==> config.mk <==
export PLATFORM = asap7
export DESIGN_NAME = cpu_control_fsm_flat
export DESIGN_NICKNAME = d
export VERILOG_FILES = /design/src/rtl/cpu_control_fsm_if.sv /design/src/rtl/cpu_control_fsm.sv /design/src/flat_wrapper.sv
export SDC_FILE = /design/constraint.sdc
export NUM_CORES = 1
export LEC_CHECK = 0
export BUFFER_PORTS_ARGS = -buffer_cell BUFx2_ASAP7_75t_R
export CAP_MARGIN = 20
export CORE_ASPECT_RATIO = 1.5
export CORE_MARGIN = 1
export CORE_UTILIZATION = 40
export CORNER = TC
export DETAILED_ROUTE_END_ITERATION = 8
export GPL_TIMING_DRIVEN = 1
export PLACE_DENSITY = 0.66
export SLEW_MARGIN = 20
export SYNTH_ARGS = -nofsm -noshare
export SYNTH_HDL_FRONTEND = slang
export SYNTH_SLANG_ARGS = --single-unit
==> constraint.sdc <==
# times in ps, capacitances in fF
create_clock -name clk -period 535 [get_ports clk]
set_input_delay 0 -clock clk [delete_from_list [all_inputs] [get_ports clk]]
set_output_delay 0 -clock clk [all_outputs]
set_load 10 [all_outputs]
==> src/rtl/cpu_control_fsm_if.sv <==
// rtl/cpu_control_fsm_if.sv - instruction fetch handshake between sequencer and instruction memory
interface cpu_control_fsm_if;
  logic        req;
  logic [7:0]  addr;
  logic        valid;
  logic [15:0] data;

  modport master (output req, output addr, input valid, input data);
  modport slave  (input req, input addr, output valid, output data);
endinterface

==> src/rtl/cpu_control_fsm.sv <==
// rtl/cpu_control_fsm.sv - fetch/decode/execute/writeback sequencer owning the PC
// and driving register-file addresses, write strobe, write-back select and ALU op.
module cpu_control_fsm #(
  parameter logic [7:0] PC_RESET = 8'h00
) (
  input  logic                     clk,
  input  logic                     rst_n,
  cpu_control_fsm_if.master        imem,
  input  logic [7:0]               rs1_data,
  output logic [2:0]               reg_dst,
  output logic [2:0]               reg_src1,
  output logic [2:0]               reg_src2,
  output logic                     reg_write,
  output logic [1:0]               wb_sel,
  output logic [2:0]               alu_op,
  output logic [7:0]               imm,
  output logic [7:0]               pc,
  output logic                     halted
);

  typedef enum logic [2:0] {
    S_FETCH     = 3'd0,
    S_DECODE    = 3'd1,
    S_EXECUTE   = 3'd2,
    S_WRITEBACK = 3'd3,
    S_HALT      = 3'd4
  } state_t;

  localparam logic [3:0] OP_ADD  = 4'h1;
  localparam logic [3:0] OP_SUB  = 4'h2;
  localparam logic [3:0] OP_AND  = 4'h3;
  localparam logic [3:0] OP_OR   = 4'h4;
  localparam logic [3:0] OP_XOR  = 4'h5;
  localparam logic [3:0] OP_LDI  = 4'h6;
  localparam logic [3:0] OP_MOV  = 4'h7;
  localparam logic [3:0] OP_JMP  = 4'h8;
  localparam logic [3:0] OP_BEQZ = 4'h9;
  localparam logic [3:0] OP_HALT = 4'hF;

  state_t      state, state_nx;
  logic [15:0] instr;
  logic [7:0]  next_pc;
  logic [3:0]  op;
  logic [2:0]  alu_op_dec;
  logic [1:0]  wb_sel_dec;
  logic        writes_rd;
  logic [7:0]  target_pc;

  assign op       = instr[15:12];
  assign reg_dst  = instr[11:9];
  assign reg_src1 = instr[8:6];
  assign reg_src2 = instr[5:3];
  assign imm      = instr[7:0];

  // Gating with rst_n keeps the strobes quiet during the reset cycle itself,
  // so an instruction aborted in WRITEBACK never writes.
  assign imem.req  = rst_n && (state == S_FETCH);
  assign imem.addr = pc;
  assign reg_write = rst_n && (state == S_WRITEBACK) && writes_rd;
  assign halted    = (state == S_HALT);

  always_ff @(posedge clk) begin
    if (!rst_n) state <= S_FETCH;
    else        state <= state_nx;
  end

  always_comb begin
    state_nx = state;
    case (state)
      S_FETCH:     if (imem.valid) state_nx = S_DECODE;
      S_DECODE:    state_nx = (op == OP_HALT) ? S_HALT : S_EXECUTE;
      S_EXECUTE:   state_nx = S_WRITEBACK;
      S_WRITEBACK: state_nx = S_FETCH;
      S_HALT:      state_nx = S_HALT;
      default:     state_nx = S_FETCH;
    endcase
  end

  always_comb begin
    alu_op_dec = 3'b000;
    wb_sel_dec = 2'b00;
    writes_rd  = 1'b0;
    target_pc  = pc + 8'd1;
    case (op)
      OP_ADD:  begin alu_op_dec = 3'b000; writes_rd = 1'b1; end
      OP_SUB:  begin alu_op_dec = 3'b001; writes_rd = 1'b1; end
      OP_AND:  begin alu_op_dec = 3'b010; writes_rd = 1'b1; end
      OP_OR:   begin alu_op_dec = 3'b011; writes_rd = 1'b1; end
      OP_XOR:  begin alu_op_dec = 3'b100; writes_rd = 1'b1; end
      OP_LDI:  begin wb_sel_dec = 2'b01;  writes_rd = 1'b1; end
      OP_MOV:  begin wb_sel_dec = 2'b10;  writes_rd = 1'b1; end
      OP_JMP:  target_pc = instr[7:0];
      OP_BEQZ: if (rs1_data == 8'h00) target_pc = instr[7:0];
      default: ;
    endcase
  end

  always_ff @(posedge clk) begin
    if (!rst_n) begin
      pc      <= PC_RESET;
      instr   <= 16'h0000;
      next_pc <= PC_RESET;
      wb_sel  <= 2'b00;
      alu_op  <= 3'b000;
    end else begin
      case (state)
        S_FETCH:     if (imem.valid) instr <= imem.data;
        S_DECODE:    begin
          alu_op <= alu_op_dec;
          wb_sel <= wb_sel_dec;
        end
        // rs1_data is only trusted here, after the async regfile read has settled.
        S_EXECUTE:   next_pc <= target_pc;
        S_WRITEBACK: pc <= next_pc;
        default:     ;
      endcase
    end
  end

endmodule

==> src/flat_wrapper.sv <==
// flat-port wrapper written by rule: the top's interface ports become plain ports
module cpu_control_fsm_flat 
#(
  parameter logic [7:0] PC_RESET = 8'h00
)
  (clk, rst_n, rs1_data, reg_dst, reg_src1, reg_src2, reg_write, wb_sel, alu_op, imm, pc, halted, imem_req, imem_addr, imem_valid, imem_data);
  cpu_control_fsm_if imem_i ();
  input  logic clk;
  input  logic rst_n;
  input  logic [7:0] rs1_data;
  output logic [2:0] reg_dst;
  output logic [2:0] reg_src1;
  output logic [2:0] reg_src2;
  output logic reg_write;
  output logic [1:0] wb_sel;
  output logic [2:0] alu_op;
  output logic [7:0] imm;
  output logic [7:0] pc;
  output logic halted;
  output wire logic [$bits(imem_i.req)-1:0] imem_req;
  output wire logic [$bits(imem_i.addr)-1:0] imem_addr;
  input wire logic [$bits(imem_i.valid)-1:0] imem_valid;
  input wire logic [$bits(imem_i.data)-1:0] imem_data;
  assign imem_req = imem_i.req;
  assign imem_addr = imem_i.addr;
  assign imem_i.valid = imem_valid;
  assign imem_i.data = imem_data;
  cpu_control_fsm #(.PC_RESET(PC_RESET)) u_core (.clk(clk), .rst_n(rst_n), .imem(imem_i), .rs1_data(rs1_data), .reg_dst(reg_dst), .reg_src1(reg_src1), .reg_src2(reg_src2), .reg_write(reg_write), .wb_sel(wb_sel), .alu_op(alu_op), .imm(imm), .pc(pc), .halted(halted));
endmodule
* Word-level counts from Yosys, hierarchy flattened *
Index checks and enable logic that the tools add are counted.

operators by class
  multiplexer cells = 8
  $add $sub $neg = 1
  equality and inequality tests = 15
  reductions and logical operators = 7

operators by type and width
  kind                   number
  $pmux W3 S4            2
  $eq A4 B3 Y1 const B   4
  $pmux W8 S2            1
  $eq A4 B4 Y1 const B   3
  $add A8 B1 Y8 const B  1
  $eq A4 B2 Y1 const B   2
  $logic_not A8 Y1       1
  $mux W8                1
  $reduce_or A7 Y1       1
  $eq A3 B2 Y1 const B   2
  $mux W3                2
  $eq A4 B1 Y1 const B   1
  $pmux W2 S2            1
  $eq A3 B1 Y1 const B   1
  $eq A3 B3 Y1 const B   1
  $logic_and A1 B1 Y1    3
  $logic_not A3 Y1       1
  $ne A2 B2 Y1 const B   1
  $reduce_and A2 Y1      1
  $mux W1                1

storage, ports and cells
  input bits = 27
  output and inout port bits = 41
  logic and storage cells = 37
  register bits after elaboration = 40

* Longest topological paths before layout *
Gate-level depths: netlist of run 1.

  depth in word-level cells = 4
  mapped depth = 7
  gate-level depth less buffers = 4

* Least setup slack after synthesis of run 1 *
Ideal clock, no wire load.

  path type = flip-flop to flip-flop
  start point = reg u_core.state[0]
  end point = reg u_core.alu_op[2]
  arrival = 214.5 ps
  library setup time = 17.9 ps
  setup slack = 302.6 ps
  buffers on the path = 1
  required time = 517.1 ps
  stages on the path, launching flop included = 6
  cells stage by stage = DFFHQNx1 -> INVx1 -> AND3x1 -> BUFx2 -> AND5x1 -> OA21x2

between the ends
  longest elaborated chain between the ends = 1

RTL lines
  what                      RTL line                source
  start: declaration        cpu_control_fsm.sv:40   state_t state, state_nx;
  start signal: assignment  cpu_control_fsm.sv:64   else state <= state_nx;
  $eq A3 B1 Y1              cpu_control_fsm.sv:106  case (state)
  end signal: assignment    cpu_control_fsm.sv:109  alu_op <= alu_op_dec;
  end: declaration          cpu_control_fsm.sv:15   output logic [2:0] alu_op,

Every way passes these cells.
A chain may end at the register's enable or synchronous reset.

* Worst setup path in the final report of run 1 *
  start point = reg u_core.state[1]
  end point = out reg_write

between the ends
  longest elaborated chain between the ends = 3

RTL lines
  what                               RTL line               source
  $eq A3 B2 Y1                       cpu_control_fsm.sv:59  assign reg_write = rst_n && (state == S_WRITEBACK) && writes_rd;
  $logic_and A1 B1 Y1 (2 in series)  cpu_control_fsm.sv:59
  end: declaration                   flat_wrapper.sv:14     output logic reg_write;

Every way passes these cells.

==> impl_metrics.tcl, run 1 <==
set metrics [dict create \
    outcome "finished, final reports clean" \
    cts_buffer_depth 2 \
    htreeDepth 2 \
    gp_routability_congestion 0.5281 \
    io_buffers 67 \
    avgViaCountPerCell 5.843 \
    avgSynthCellArea_um2 0.1189 \
    fin_crit_ps 355.3 \
    synth_area_um2 31.14 \
    grt_first_pass_wirelength_um 1016 \
    clkPwrFrac_pct 32.3 \
    post-route-util_pct 53.94 \
    numCtsBuffers 5 \
    critPathSlowestCell "DFFHQNx1" \
    cp_data_required_time_ps 535 \
    seqCellArea_um2 11.66 \
    max_freq_ghz 2.814 \
    routedWlPerCell_um 1.518 \
    hold_viol 0 \
    yosys_warnings 1 \
    drtIter0Drc 49 \
    ys_seq_elements 40 \
    postSynthCellCount 262 \
    peakVddDrop_mv 2.175 \
    crit_path_end_kind "primary output" \
    final_common_cell "BUFx2" \
    gr-total-overflow 0 \
    drc 0 \
    fp.dieH_um 12.81 \
    cts_tree "built" \
    p_leak_uw 0.03689 \
    grt_util_all_layers_pct 6.675 \
    finalSetupViolCount 0 \
    grt_pass1_vias 2312 \
    m2_length_um 242 \
    p_per_area_mw_per_mm2 6224 \
    critPathLaunchType "flip-flop" \
    max_cap_viol_count 0 \
    combPwrFrac_pct 26.7 \
    rsz0062_at_grt "no" \
    ant_nets 0 \
    cp_cell_sequence "INVx2 > AND3x1 > OA21x2 > AND3x1 > BUFx2" \
    critical_path_class "flip-flop to primary output" \
    vias 2495 \
    finalNetCount 375 \
    dr.pass1.iters 4 \
    multi_input_area_um2 14.65 \
    syn_nets 289 \
    p_int_uw 173.3 \
    synth_top_area_cell "DFFHQNx1" \
    area_delta_synth_final_pct 30.01 \
    cts-root-buf "BUFx2" \
    slew-limit-headroom_pct 55.18 \
    path_common_cell "AND3x1" \
    routed-wl-m4_um 58 \
    ys_top_cells_by_area "DFFHQNx1 37%, OA211x2 10%, NAND2x1 8.4%" \
    seqPwrFrac_pct 41.0 \
    route.m3.wl_um 314 \
    die_w_um 9.204 \
    die-area_um2 117.9 \
    clock-sinks 40 \
    report.final.slew_viol_count 0 \
    detailedPlacementHpwl_um 454.4 \
    path_max_fanout 17 \
    worst_slew_pin_slew_ps 143.4 \
    pre_cts_ws_ps 244.2 \
    hold_ws_ps 3.995 \
    min_period_over_period_pct 66.42 \
    clkTransAtPathRegs_ps 41 \
    routed_wl_um 648 \
    p_switching_uw 78.72 \
    p_sw_share_pct 31.24 \
    io_pins 68 \
    layout_common_cells "122 x BUFx2, 40 x DFFHQNx1, 38 x INVx1, 30 x NAND2x1, 28 x OA211x2" \
    arrival_ps 355 \
    slowest_delay_ps 84 \
    rows 39 \
    start_util_pct 41.49 \
    core_area_um2 75.06 \
    hold_path_class "input port to flip-flop" \
    drive_gt1_share_pct 53.01 \
    n_fill_cell 415 \
    setup_tns_ps 0 \
    finalWorstSetupSlack_ps 179.7 \
    grt_max_degree 44 \
    synth_cell_types 27 \
    top_layer_used "M5" \
    yosysSeqAreaShare_pct 37.45 \
    worstSkewPairLatency_ps 57 \
    post-synth-top-area-fraction_pct 37.45 \
    clock_skew_ps 5.392 \
    diodes 0 \
]
-- area by class of cell --
type / count / area share, %
flip-flops and latches: 40 / 28.81
repair buffers: 119 / 21.79
multi-input cells: 143 / 36.19
clock buffers: 8 / 3.349
inverters: 39 / 4.249
well taps: 78 / 5.618
-- registers in the layout, indices dropped and copies added, names as in the netlist --
register / cells
u_core.wb_sel: 2
u_core.imem.addr: 8
u_core.alu_op: 3
u_core.next_pc: 8
u_core.state: 3
u_core.instr: 16
-- stage by stage --
stage	std cells	area (um2)	total power, uW
after floorplan	262	31.14	161.2
after detailed placement	369	35.49	168.5
after global placement	367	35.20	167.6
final	427	40.49	252.0
after global routing	427	40.49	258.7
after CTS	411	39.32	250.9
-- routing by layer --
layer | track usage (%) | up-vias
M4 | 3.216 | 46
M1 | - | 1035
M2 | 13.72 | 1275
M6 | 0 | 0
M3 | 12.83 | 139
M5 | 3.059 | 0
M7 | 0 | -
-- power groups by stage --
stage	clock network (uW)	registers, uW	logic, uW
floorplan	0	105	56.4
global placement	0	107	60.3
detailed placement	0	107	61.2
CTS	82.2	103	65.4
global route	85.1	104	69.9
finish	81.5	103	67.3
-- cells in the mapped netlist --
cell type and count:
DFFHQNx1 40, INVx1 38, BUFx2 33, NAND2x1 30
OA211x2 28, AND3x1 13, OA21x2 13, NOR2x1 8
OR3x1 7, OR4x1 7, AND2x2 5, BUFx3 5
AO21x1 4, AO221x1 4, OAI21x1 4, OR4x2 4
AND4x1 3, OR2x2 3, AND5x1 2, AO32x1 2
OR5x1 2, XOR2x2 2, BUFx4f 1, BUFx6f 1
INVx2 1, OA31x2 1, XNOR2x2 1
-- worst max-delay path, delay by kind of cell, from the launching register on --
kind / cells / cell delay [ps]
AND/OR/NAND/NOR: 2 / 108
AO/OA/AOI/OAI: 1 / 40
flip-flops: 1 / 84
buffers and inverters: 2 / 64
-- logic make-up after synthesis --
kind of cell | share of synthesized area, %
xor+xnor | 1.545
flops | 37.45
buf+inv | 15.50
compound gates | 20.69
simple gates | 24.81
-- path summary, 6_finish.rpt --
kind | start | endpoint | slack, ps | cells past startpoint
min | rst_n | u_core.next_pc[3] | 4 | 2
max reg2reg | u_core.state[2] | u_core.instr[10] | 248 | 6
min reg2reg | u_core.next_pc[2] | u_core.next_pc[2] | 68 | 2
max | u_core.state[1] | reg_write | 180 | 5
-- what timing repair did --
action                    in CTS  in global routing
resized for setup              0                  0
hold endpoints to repair      17                 16
hold buffers                  34                 16
setup buffers                  0                  0
(Power assumes the default switching activity.)
==> inputs of run 2 (changes only) <==
--- a/config.mk
+++ b/config.mk
@@ -13,7 +13,7 @@
 export CORNER = TC
 export DETAILED_ROUTE_END_ITERATION = 8
 export GPL_TIMING_DRIVEN = 1
-export PLACE_DENSITY = 0.66
+export PLACE_DENSITY = 0.68
 export SLEW_MARGIN = 20
 export SYNTH_ARGS = -nofsm -noshare
 export SYNTH_HDL_FRONTEND = slang
==> constraint.sdc (replaced) <==
# times in ps, capacitances in fF
create_clock -name clk -period 290 [get_ports clk]
set_input_delay 0 -clock clk [delete_from_list [all_inputs] [get_ports clk]]
set_output_delay 0 -clock clk [all_outputs]
set_load 10 [all_outputs]
==> run 2 against run 1 <==
Compared with the run above: via count decreased by 2.6%; final cell count is 3.0% lower; sequential share of layout area grew 1.2 points; first-iteration DRC count grew 12%; worst setup slack lost 170 ps; largest power group unchanged.
==> impl_metrics.tcl, run 2 (synthesis gave the netlist of run 1 again) <==
set metrics [dict create \
    io_buffers 67 \
    arrival_ps 278 \
    rows 39 \
    finalNetCount 362 \
    grt_pass1_vias 2283 \
    ff2ff_path_depth 6 \
    htreeDepth 2 \
    n_fill_cell 415 \
    routed_wl_um 622 \
    vias 2431 \
    hold_ws_ps 5.544 \
    drtIter0Drc 55 \
    min_period_over_period_pct 95.81 \
    dr.pass1.iters 4 \
    gr-total-overflow 0 \
    routedWlPerCell_um 1.502 \
    outcome "finished, final reports clean" \
    slowest_delay_ps 82 \
    clock_skew_ps 4.512 \
    grt_max_degree 44 \
    top_register "u_core.instr" \
    numCtsBuffers 5 \
    peakVddDrop_mv 2.144 \
    hold_viol 0 \
    area_delta_synth_final_pct 24.67 \
    power_uw 400.4 \
    whs_path_depth 4 \
    critPathLaunchType "flip-flop" \
    p_leak_uw 0.03491 \
    p_per_area_mw_per_mm2 10310 \
    cp_cell_sequence "INVx2 > AND3x1 > OA21x2 > AND3x1 > BUFx2" \
    slew-limit-headroom_pct 58.28 \
    crit_path_end_kind "primary output" \
    drc 0 \
    max_cap_viol_count 0 \
    rsz0062_at_grt "no" \
    ant_nets 0 \
    gp_routability_congestion 0.5355 \
    fp.dieH_um 12.81 \
    cp_data_required_time_ps 290 \
    path_max_fanout 8 \
    hold_start "imem_data[3]" \
    drive_gt1_share_pct 51.19 \
    core_area_um2 75.06 \
    diodes 0 \
    r2r-start "u_core.state[0]" \
    clkTransAtPathRegs_ps 36 \
    cts-root-buf "BUFx2" \
    worstSkewPairLatency_ps 54 \
    detailedPlacementHpwl_um 442.2 \
    finalSetupViolCount 0 \
    path_common_cell "AND3x1" \
    largest_reg_flops 16 \
    report.final.slew_viol_count 0 \
    critPathSlowestCell "DFFHQNx1" \
    worst_slew_pin_slew_ps 133.5 \
    fin_crit_ps 277.9 \
    hold_path_class "input port to flip-flop" \
    finalWorstSetupSlack_ps 12.14 \
    io_pins 68 \
    fin_cells 414 \
    cts_tree "built" \
    final_common_cell "BUFx2" \
    critical_path_class "flip-flop to primary output" \
    r2r_slack_ps 31 \
    dp.cells 370 \
    clock-sinks 40 \
    holdPathEnd "u_core.instr[3]" \
    die-area_um2 117.9 \
    pre_cts_ws_ps 42.76 \
    die_w_um 9.204 \
    start_util_pct 41.49 \
    cts_buffer_depth 2 \
    grt_first_pass_wirelength_um 995 \
    rr_endpoint "u_core.instr[5]" \
    max_freq_ghz 3.599 \
    avgViaCountPerCell 5.872 \
    layout_common_cells "107 x BUFx2, 40 x DFFHQNx1, 38 x INVx1, 30 x NAND2x1, 28 x OA211x2" \
    grt_util_all_layers_pct 6.495 \
    setup_tns_ps 0 \
]
## run 2: repair_timing
action / CTS / global route
hold buffers: 34 / 0
setup buffers: 0 / 2
setup endpoints to repair: 0 / 1
hold endpoints to repair: 17 / 0
gates resized for setup: 0 / 0
## run 2: metal layers
metal  global-route usage [%]  routed length (um)
M7                          0                   0
M6                          0                   0
M5                      3.202                  35
M4                      3.216                  57
M3                      12.44                 295
M2                      13.15                 234
## run 2: how the worst max path moves through the flow
stage	from	slack, ps	end	depth (start not counted)
3_3_place_gp	u_core.state[0]	43	u_core.wb_sel[0]	4
3_5_place_dp	u_core.state[0]	43	u_core.alu_op[2]	4
5_1_grt	u_core.state[1]	0.3	reg_write	5
4_1_cts	u_core.state[0]	7	reg_write	5
2_1_floorplan	u_core.state[0]	58	u_core.alu_op[2]	5
6_report	u_core.state[1]	12	reg_write	5
## run 2: cell type report
class,count,area [um2],area share [%]
timing repair buffer,106,7.800,20.09
tap,78,2.274,5.858
multi-input combinational,143,14.65,37.74
clock inverter,1,0.07290,0.1878
clock buffer,7,0.6415,1.652
inverter,39,1.720,4.431
sequential,40,11.66,30.04
## run 2: power breakdown
part	total, uW	internal [uW]	switching, uW
Clock	89.4	36.7	52.7
Combinational	120	47.0	73.5
Sequential	190	178	12.3
## run 2: worst max-delay path: cells and delay by family, from the launching register on
family          cells  cell delay [ps]
flops               1               82
simple gates        2               55
compound gates      1               23
buf+inv             2               63
## run 2: stage by stage
stage | area (um2) | utilization [%]
floorplan | 31.14 | -
global placement | 35.46 | 47.24
detailed placement | 35.46 | 47.24
CTS | 38.65 | 51.50
global route | 38.83 | 51.73
finish | 38.83 | 51.73
==> inputs of run 3 (changes only) <==
--- a/config.mk
+++ b/config.mk
@@ -13,7 +13,8 @@
 export CORNER = TC
 export DETAILED_ROUTE_END_ITERATION = 8
 export GPL_TIMING_DRIVEN = 1
-export PLACE_DENSITY = 0.68
+export PLACE_DENSITY = 0.66
+export RECOVER_POWER = 100
 export SLEW_MARGIN = 20
 export SYNTH_ARGS = -nofsm -noshare
 export SYNTH_HDL_FRONTEND = slang
==> constraint.sdc (replaced) <==
# times in ps, capacitances in fF
create_clock -name clk -period 270 [get_ports clk]
set_input_delay 0 -clock clk [delete_from_list [all_inputs] [get_ports clk]]
set_output_delay 0 -clock clk [all_outputs]
set_load 10 [all_outputs]
==> run 3 against run 2 <==
Compared with the run above: total power grew 15%; design area grew 2.6%; die area is the same; worst hold slack lost 1.2 ps; via count grew 0.99%; clock power grew 39%; sequential power grew 6%; core utilization grew 1.4 points; sequential share of layout area shrank 0.62 points; critical path depth is the same; sequential cell count is the same; wire length grew 4.8%; critical path type is now flip-flop to flip-flop; critical endpoint is now u_core.instr[7]; largest cell class unchanged.
==> impl_metrics.tcl, run 3 (synthesis gave the netlist of run 1 again) <==
set metrics [dict create \
    cts-root-buf "BUFx2" \
    m2_length_um 247 \
    outcome "finished, final reports clean" \
    rsz0062_at_grt "no" \
    slew-limit-headroom_pct 58.81 \
    worstSkewPairLatency_ps 56 \
    placed_cell_area_um2 35.60 \
    slowest_delay_ps 79 \
    die-area_um2 117.9 \
    routed-wl-m4_um 52 \
    crit_path_end_kind "flip-flop" \
    grt_max_degree 44 \
    cts_buffer_depth 2 \
    worst_slew_pin_slew_ps 131.8 \
    route.m3.wl_um 319 \
    diodes 0 \
    finalSetupViolCount 0 \
    hold_viol 0 \
    p_leak_uw 0.03640 \
    grt_pass1_vias 2323 \
    drc 0 \
    cp_data_required_time_ps 313 \
    finalNetCount 371 \
    die_w_um 9.204 \
    cts_tree "built" \
    p_sw_share_pct 32.84 \
    dr.pass1.iters 4 \
    arrival_ps 302 \
    hold_path_class "input port to flip-flop" \
    ant_nets 0 \
    max_freq_ghz 3.855 \
    core_area_um2 75.06 \
    p_switching_uw 151.7 \
    gr-total-overflow 0 \
    area_delta_synth_final_pct 27.95 \
    layout_common_cells "116 x BUFx2, 38 x INVx1, 36 x DFFHQNx1, 30 x NAND2x1, 28 x OA211x2" \
    critPathLaunchType "flip-flop" \
    grt_util_all_layers_pct 6.870 \
    critPathSlowestCell "DFFHQNx1" \
    io_pins 68 \
    rows 39 \
    seqPwrFrac_pct 43.7 \
    clkTransAtPathRegs_ps 39 \
    clkPwrFrac_pct 26.9 \
    routed_wl_um 652 \
    power_uw 462.0 \
    gp_routability_congestion 0.5248 \
    io_buffers 67 \
    drtIter0Drc 64 \
    htreeDepth 2 \
    drive_gt1_share_pct 53.62 \
    vias 2455 \
    p_per_area_mw_per_mm2 11590 \
    critical_path_class "flip-flop to flip-flop" \
    final_common_cell "BUFx2" \
    path_max_fanout 32 \
    report.final.slew_viol_count 0 \
    detailedPlacementHpwl_um 453.8 \
    avgViaCountPerCell 5.804 \
    path_common_cell "NAND2x1" \
    fin_area_um2 39.85 \
    combPwrFrac_pct 29.4 \
    p_int_uw 310.2 \
    clock_skew_ps 6.034 \
    grt_first_pass_wirelength_um 1047 \
    clock-sinks 40 \
    max_cap_viol_count 0 \
    peakVddDrop_mv 3.371 \
    largest_reg_flops 16 \
    min_period_over_period_pct 96.08 \
    routedWlPerCell_um 1.541 \
    setup_tns_ps 0 \
    start_util_pct 41.49 \
    fin_crit_ps 259.4 \
    fp.dieH_um 12.81 \
    top_register "u_core.instr" \
    cp_cell_sequence "NAND2x1 > OR3x1 > BUFx3 > NAND2x1 > OA211x2" \
    numCtsBuffers 5 \
]
==> run 3: cell types whose count changed in the layout (fill, tap and decap cells not counted), sizes merged <==
cell	before	now
BUF	113	123
INV	40	39
==> run 3: area by class of cell <==
class                      count  area [um2]
inverter                      39       1.720
multi-input combinational    143       14.65
clock buffer                   8      0.9914
fill                         407       35.21
tap                           78       2.274
timing repair buffer         115       8.486
sequential                    40       11.72
==> run 3: worst paths after layout <==
kind         slack [ps]  depth (start not counted)               from                 to
max reg2reg          11                          5    u_core.state[2]    u_core.instr[7]
min                   4                          4      imem_data[10]   u_core.instr[10]
min reg2reg          68                          2  u_core.next_pc[3]  u_core.next_pc[3]
max                  11                          5    u_core.state[2]    u_core.instr[7]
==> run 3: layer usage <==
metal / track usage (%) / up-vias / share of wire (%)
M5: 3.273 / 0 / 4.9
M4: 2.771 / 39 / 8.0
M3: 13.67 / 135 / 49
M6: 0 / 0 / 0
M7: 0 / - / 0
M1: - / 1027 / -
M2: 13.97 / 1254 / 38
==> run 3: power groups by stage <==
| stage | sequential [uW] | combinational (uW) | clock [uW] |
|---|---|---|---|
| detailed placement | 212 | 122 | 0 |
| global placement | 212 | 121 | 0 |
| floorplan | 208 | 112 | 0 |
| finish | 202 | 136 | 124 |
| global route | 203 | 141 | 132 |
| CTS | 202 | 135 | 127 |
==> run 3: critical path, delay by kind of cell, from the launching register on <==
| kind | cells | cell delay, ps |
|---|---|---|
| compound gates | 1 | 29 |
| simple gates | 3 | 84 |
| buf+inv | 1 | 46 |
| flops | 1 | 79 |
==> run 3: through the flow <==
stage | util, % | std cells | hold WS (ps) | setup slack [ps]
6_report | 53.09 | 423 | 4.371 | 10.58
5_1_grt | 53.09 | 423 | 0.6930 | 2.514
4_1_cts | 52.58 | 417 | 1.806 | 2.930
3_5_place_dp | 47.44 | 371 | 35.88 | 34.46
3_3_place_gp | 47.44 | 371 | 35.57 | 35.17
2_1_floorplan | - | 262 | 19.14 | 37.59
==> run 3: repair_timing <==
action                                  CTS  global route
endpoints found under the setup margin    1             1
hold endpoints to repair                 17             6
resized for setup                         3             3
hold buffers                             34             6
setup buffers                             4             0
